**src/rtl/cpu_pkg.sv**
```systemverilog
// Shared definitions for the 16-bit RISC CPU.
// Holds the fetch address/data widths, the PC select (PS) encodings used by
// the controller, and the instruction-fetch FSM state type.
package cpu_pkg;

    localparam int unsigned ADDR_W = 6;
    localparam int unsigned DATA_W = 16;

    // PC select encodings driven by the controller
    localparam logic [1:0] PS_HOLD = 2'b00;
    localparam logic [1:0] PS_INC  = 2'b01;
    localparam logic [1:0] PS_REL  = 2'b10;
    localparam logic [1:0] PS_ABS  = 2'b11;

    typedef enum logic [1:0] {
        StIdle,
        StIssue,
        StWait,
        StFull
    } fetch_state_e;

endpackage

```
**src/rtl/instr_fetch.sv**
```systemverilog
// Instruction fetch unit.
// Latches the PC value, reads the instruction word from instruction memory
// over a req/ack handshake and holds it in the instruction register until
// the decoder accepts it. Emits a one-cycle pc_inc pulse per loaded word and
// drops in-flight or held instructions on a branch/jump flush.
//
// Ports:
//   clk, reset           rising-edge clock, asynchronous active-high reset
//   pc_addr              current PC value
//   halt                 blocks the start of new fetches
//   flush                branch/jump taken at this edge
//   mem_req, mem_addr    read request to instruction memory
//   mem_ack, mem_rdata   read data return (one-cycle ack)
//   ir, ir_pc, extend    instruction, its address, branch offset
//   ir_valid, ir_ready   handshake with the decoder
//   pc_inc               controller applies PS = 01 at this edge
module instr_fetch
    import cpu_pkg::*;
(
    input  logic              clk,
    input  logic              reset,
    input  logic [ADDR_W-1:0] pc_addr,
    input  logic              halt,
    input  logic              flush,
    output logic              mem_req,
    output logic [ADDR_W-1:0] mem_addr,
    input  logic              mem_ack,
    input  logic [DATA_W-1:0] mem_rdata,
    output logic [DATA_W-1:0] ir,
    output logic [ADDR_W-1:0] ir_pc,
    output logic [5:0]        extend,
    output logic              ir_valid,
    input  logic              ir_ready,
    output logic              pc_inc
);

    fetch_state_e      state_q, state_d;
    logic [ADDR_W-1:0] addr_q, addr_d;
    logic              discard_q, discard_d;
    logic [DATA_W-1:0] ir_q, ir_d;
    logic [ADDR_W-1:0] ir_pc_q, ir_pc_d;
    logic              pc_inc_q, pc_inc_d;

    always_ff @(posedge clk or posedge reset) begin
        if (reset) begin
            state_q   <= StIdle;
            addr_q    <= '0;
            discard_q <= 1'b0;
            ir_q      <= '0;
            ir_pc_q   <= '0;
            pc_inc_q  <= 1'b0;
        end else begin
            state_q   <= state_d;
            addr_q    <= addr_d;
            discard_q <= discard_d;
            ir_q      <= ir_d;
            ir_pc_q   <= ir_pc_d;
            pc_inc_q  <= pc_inc_d;
        end
    end

    always_comb begin
        state_d   = state_q;
        addr_d    = addr_q;
        discard_d = discard_q;
        ir_d      = ir_q;
        ir_pc_d   = ir_pc_q;
        pc_inc_d  = 1'b0;

        unique case (state_q)
            StIdle: begin
                // mem_ack deliberately ignored: a stale ack after reset lands here
                if (!halt) begin
                    state_d = StIssue;
                end
            end
            StIssue: begin
                addr_d = pc_addr;
                // A flush here means pc_addr is about to change; re-latch it
                if (flush) begin
                    state_d = StIssue;
                end else if (halt) begin
                    state_d = StIdle;
                end else begin
                    state_d = StWait;
                end
            end
            StWait: begin
                if (mem_ack) begin
                    discard_d = 1'b0;
                    if (discard_q || flush) begin
                        state_d = StIssue;
                    end else begin
                        ir_d     = mem_rdata;
                        ir_pc_d  = addr_q;
                        pc_inc_d = 1'b1;
                        state_d  = StFull;
                    end
                end else if (flush) begin
                    // Keep the request up until memory answers, then drop the data
                    discard_d = 1'b1;
                end
            end
            StFull: begin
                // flush and ir_ready share the exit; flush just means "not consumed"
                if (flush || ir_ready) begin
                    state_d = halt ? StIdle : StIssue;
                end
            end
            default: begin
                state_d = StIdle;
            end
        endcase
    end

    assign mem_req  = (state_q == StWait);
    assign mem_addr = addr_q;
    assign ir       = ir_q;
    assign ir_pc    = ir_pc_q;
    assign extend   = {ir_q[8:6], ir_q[2:0]};
    assign ir_valid = (state_q == StFull);
    assign pc_inc   = pc_inc_q;

endmodule
```
**config.mk**
```make
export PLATFORM = ihp-sg13g2
export DESIGN_NAME = instr_fetch
export DESIGN_NICKNAME = d
export VERILOG_FILES = /design/src/rtl/cpu_pkg.sv /design/src/rtl/instr_fetch.sv
export SDC_FILE = /design/constraint.sdc
export NUM_CORES = 1
export LEC_CHECK = 0
export BUFFER_PORTS_ARGS = -buffer_cell sg13g2_buf_2
export CAP_MARGIN = 20
export CORE_AREA = 25 25 98 101
export CTS_CLUSTER_SIZE = 6
export DETAILED_ROUTE_END_ITERATION = 10
export DIE_AREA = 0 0 123 126
export GPL_TIMING_DRIVEN = 0
export PLACE_DENSITY_LB_ADDON = 0.15
export SYNTH_ARGS = -nofsm -noshare
export SYNTH_HDL_FRONTEND = slang
export SYNTH_SLANG_ARGS = --single-unit
```
**constraint.sdc**
```tcl
create_clock -name clk -period 1.1 [get_ports clk]
set_input_delay 0.22 -clock clk [delete_from_list [all_inputs] [get_ports clk]]
set_output_delay 0.22 -clock clk [all_outputs]
set_load 0.1 [all_outputs]
```
## After elaboration in Yosys (flattened, before gate mapping)

Cells that the tools add are included.

- Eq/ne operators: 6
- Mux-type cells: 13
- Reductions and logical operators: 7
- Bitwise logic cells: 1

Operators with widths:

| cell | number |
|---|---|
| 2-bit two-way mux | 6 |
| 2-bit one-hot mux with 4 select lines | 1 |
| 1-bit two-way mux | 6 |
| 3-bit AND reduction | 2 |
| 2-bit equality test, second input constant | 2 |
| 2-bit by 1-bit inequality test with 1-bit output, second input constant | 2 |
| 2-bit by 1-bit equality test with 1-bit output, second input constant | 1 |
| 2-bit zero test | 1 |
| 1-bit logical OR | 2 |
| 2-bit inequality test, second input constant | 1 |
| 2-bit AND reduction | 1 |
| 2-bit nonzero test | 1 |
| 1-bit NOT | 1 |

- Output and inout port bits: 37
- Flip-flop bits (word level): 32
- Word-level logic and storage cells: 33
- Input port bits: 28

## Depth between registers and ports, before layout

- Word-level depth: 4
- Depth in mapped cells: 5
- Depth with buffers taken out: 3

## Worst setup path before layout

OpenSTA, ideal clock, no wires.

- Path kind: register to register
- From: register state_q[1]
- To: register ir_pc_q[4], in the netlist ir_pc[4]
- Clock period less this slack: 1.290 ns
- Setup time: 0.126 ns
- Arrival time: 1.164 ns
- Path buffers: 2
- Slack: -0.190 ns
- Data required time: 0.974 ns
- Cell stages (with the launch flop): 6
- Path through: dfrbpq_1 nor2b_2 and3_1 buf_8 buf_16 mux2_1

- Word-level cells in the longest chain between the ends: 2

Ends and longest elaborated chain:

| what | line | source |
|---|---|---|
| start, declared | instr_fetch.sv:37 | `fetch_state_e state_q, state_d;` |
| start signal, assigned | instr_fetch.sv:46 | `state_q <= StIdle;` |
| start signal, assigned | instr_fetch.sv:53 | `state_q <= state_d;` |
| 2-bit equality test | -- |  |
| via mem_req | instr_fetch.sv:25 | `output logic mem_req,` |
| 3-bit AND reduction (no line) | -- |  |
| end signal, assigned | instr_fetch.sv:57 | `ir_pc_q <= ir_pc_d;` |
| end, declared | instr_fetch.sv:41 | `logic [ADDR_W-1:0] ir_pc_q, ir_pc_d;` |

The timed path passes the listed nets, and every way through them passes these cells.
A chain may end at the register's enable or synchronous reset.

## Worst setup path in the final report

- From: register state_q[0]
- To: output port ir_valid

- Word-level cells in the longest chain between the ends: 1

Ends and longest elaborated chain:

| what | line | source |
|---|---|---|
| 2-bit equality test | instr_fetch.sv:121 | `assign ir_valid = (state_q == StFull);` |
| end, declared | instr_fetch.sv:32 | `output logic ir_valid,` |

Every way passes these cells.

==> flow_metrics.tcl <==
set metrics [dict create \
    status "complete, no violations" \
    num-nets-final 203 \
    netlist_area_mm2 0.002428 \
    hold_viol 0 \
    synth.net_count 116 \
    slew_violations 0 \
    synth-seq-cells 32 \
    place_inst 159 \
    fp.dieW_um 123 \
    port_buffers 64 \
    place_hpwl_um 4295 \
    critical_path.max_stage_delay_ps 260 \
    io_pins 65 \
    viasPerCell 5.239 \
    synth_compound_area_share_pct 1.868 \
    avgSynthCellArea_um2 27.59 \
    required_ps 880 \
    core_region_area_mm2 0.005206 \
    ys_seq_area_share_pct 64.57 \
    synthToLayoutAreaGrowth_pct 36.40 \
    synthXorXnorAreaFrac_pct 0 \
    design.die.area_mm2 0.01550 \
    drc 0 \
    hold_class "input pin to register" \
    via_count 943 \
    num_rows 19 \
    grt_max_degree 9 \
    h-tree-depth 3 \
    placed_cell_area_mm2 0.003061 \
    synth_top_area_share_pct 64.57 \
    numCtsBuffers 9 \
    dieHeight_um 126 \
    cp.arrival_ps 810 \
    ys_warn_count 1 \
    clock-root-buffer "buf_4" \
    antenna_found_initial 0 \
    utilization_pct 63.61 \
    design_area_mm2 0.003311 \
    cts_tree "built" \
    clock-sinks 32 \
    synth_comb_area_leader "multiplexers" \
    fmax_ghz 0.9745 \
    ant_nets 0 \
    ctsHoldBuffers 0 \
    initial_core_util_pct 46.64 \
    rsz0062_at_grt "no" \
    path_max_fanout 6 \
    path_depth 2 \
    yosys.area.top_type "dfrbpq_1" \
    taps 0 \
    synthMuxAreaShare_pct 22.72 \
    drive_gt1_share_pct 46.11 \
    path_clk_slew_ps 30 \
    grt_pass1_wl_um 7574 \
    holdPathStages 2 \
    finalCritPeriodShare_pct 93.29 \
    power.density_mw_per_mm2 1798 \
    synth_cell_types 18 \
    synthTopCellsByArea "dfrbpq_1 (65%), mux2_1 (19%), buf_16 (3.7%), mux2_2 (2.5%), buf_1 (2.1%)" \
    hold_slack_ps 164.7 \
    rr_worst_depth 6 \
    peakVddDrop_v 0.01068 \
    gp_congestion 0.5639 \
    grt_overflow 0 \
    end_kind "primary output" \
    p_leak_nw 145.7 \
    period_minus_slack_ps 1026 \
    cpMaxStageDelayCell "dfrbpq_1" \
    worstSetupPathType "register to primary output" \
    insertedDiodeCount 0 \
    clk_latency_ps 220 \
    grt.total_usage_pct 4.743 \
    dr.pass1.iters 2 \
    clockBufferDepth 2 \
    setup-violations-final 0 \
    grt_pass1_vias 1007 \
    fin_skew_ps 5.884 \
    crit_buf_inv 1 \
    drtIter0Drc 31 \
    cp_top_family "flip-flops" \
    path_cells "and2_1 -> buf_2" \
    power_mw 5.955 \
    maxCapViolations 0 \
    syn_inst 88 \
    relSlewSlack_pct 90.82 \
    synthSimpleGateAreaFrac_pct 3.139 \
    fin_cells 180 \
    routed_wirelength_um 5334 \
    routedWlPerCell_um 29.63 \
    worstSetupStartpointType "register" \
    drv_fanout 0 \
    worstMarginPinSlew_ps 230.2 \
]
[repair_timing]
item / 4_1_cts / 5_1_grt
resized for setup: 4 / 2
endpoints found under the hold margin: 0 / 0
cloned: 0 / 0
pin swaps: 0 / 0
setup buffers: 0 / 5
endpoints found under the setup margin: 16 / 16
[state kept, by name, indices dropped and copies added, names as in the netlist]
name / count
discard_q: 1
pc_inc: 1
ir_pc: 6
mem_addr: 6
ir: 16
state_q: 2
[cell type report]
| type | instances | area [um^2] |
|---|---|---|
| Inverter | 4 | 21.77 |
| Fill cell | 247 | 1894 |
| Sequential cell | 32 | 1569 |
| Buffer | 10 | 165.1 |
| Timing Repair Buffer | 76 | 700.4 |
| Clock buffer | 16 | 181.4 |
| Multi-Input combinational cell | 42 | 673.1 |
[cell usage in the layout, fill, tap and decap left out, drive strengths merged]
| cell type | instances |
|---|---|
| buf | 102 |
| dfrbpq | 32 |
| mux2 | 28 |
| inv | 4 |
| o21ai | 3 |
| a21oi | 2 |
| nor2b | 2 |
| nor2 | 1 |
| and3 | 1 |
| mux4 | 1 |
| and2 | 1 |
| nor3 | 1 |
| nand2 | 1 |
| nand3 | 1 |
[where the power goes]
group	switching [mW]	internal [mW]	total, mW
clock network	0.274	0.370	0.644
logic	2.16	0.717	2.88
registers	0.192	2.24	2.43
[per-stage QoR]
step,setup TNS [ps],setup slack [ps]
final,0,73.85
after global placement,-3956,-127.8
after CTS,0,7.767
after floorplan,-3348,-159.2
after global routing,0,17.16
after detailed placement,-3047,-190.1
[logic make-up after synthesis]
kind of cell | Yosys count
DFF | 32
muxes | 29
buffers and inverters | 14
and+or+nand+nor | 8
AOI/OAI and AO/OA | 5
[synth_stat cells]
| master | count |
|---|---|
| a21oi_1 | 2 |
| and2_1 | 1 |
| and3_1 | 1 |
| buf_1 | 7 |
| buf_16 | 2 |
| buf_8 | 1 |
| dfrbpq_1 | 32 |
| inv_1 | 4 |
| mux2_1 | 25 |
| mux2_2 | 3 |
| mux4_1 | 1 |
| nand2_1 | 1 |
| nand3_1 | 1 |
| nor2_1 | 1 |
| nor2b_1 | 1 |
| nor2b_2 | 1 |
| nor3_1 | 1 |
| o21ai_1 | 3 |
[worst reg2reg max path, delay by kind of cell (launching register included)]
| kind | cells | stage delay [ps] |
|---|---|---|
| buffers and inverters | 3 | 250 |
| DFF | 1 | 200 |
| muxes | 1 | 170 |
| and+or+nand+nor | 2 | 270 |
[per-layer routing]
metal,up-vias,routed length [um],global-route usage (%)
Metal5,-,0,0
Metal2,424,3063,12.62
Metal1,506,-,-
Metal4,0,40,0
Metal3,13,2230,7.056
[final timing paths]
kind | start | to | slack [ps]
worst max-delay path | state_q[0] | ir_valid | 70
worst min-delay path | mem_ack | discard_q | 160
worst max register to register | state_q[1] | ir[4] | 90
worst min register to register | discard_q | discard_q | 280
max in group asynchronous | reset | ir[1] | 190
min in group asynchronous | reset | mem_addr[1] | 340
No activity file was read; power rests on OpenSTA's default activity.
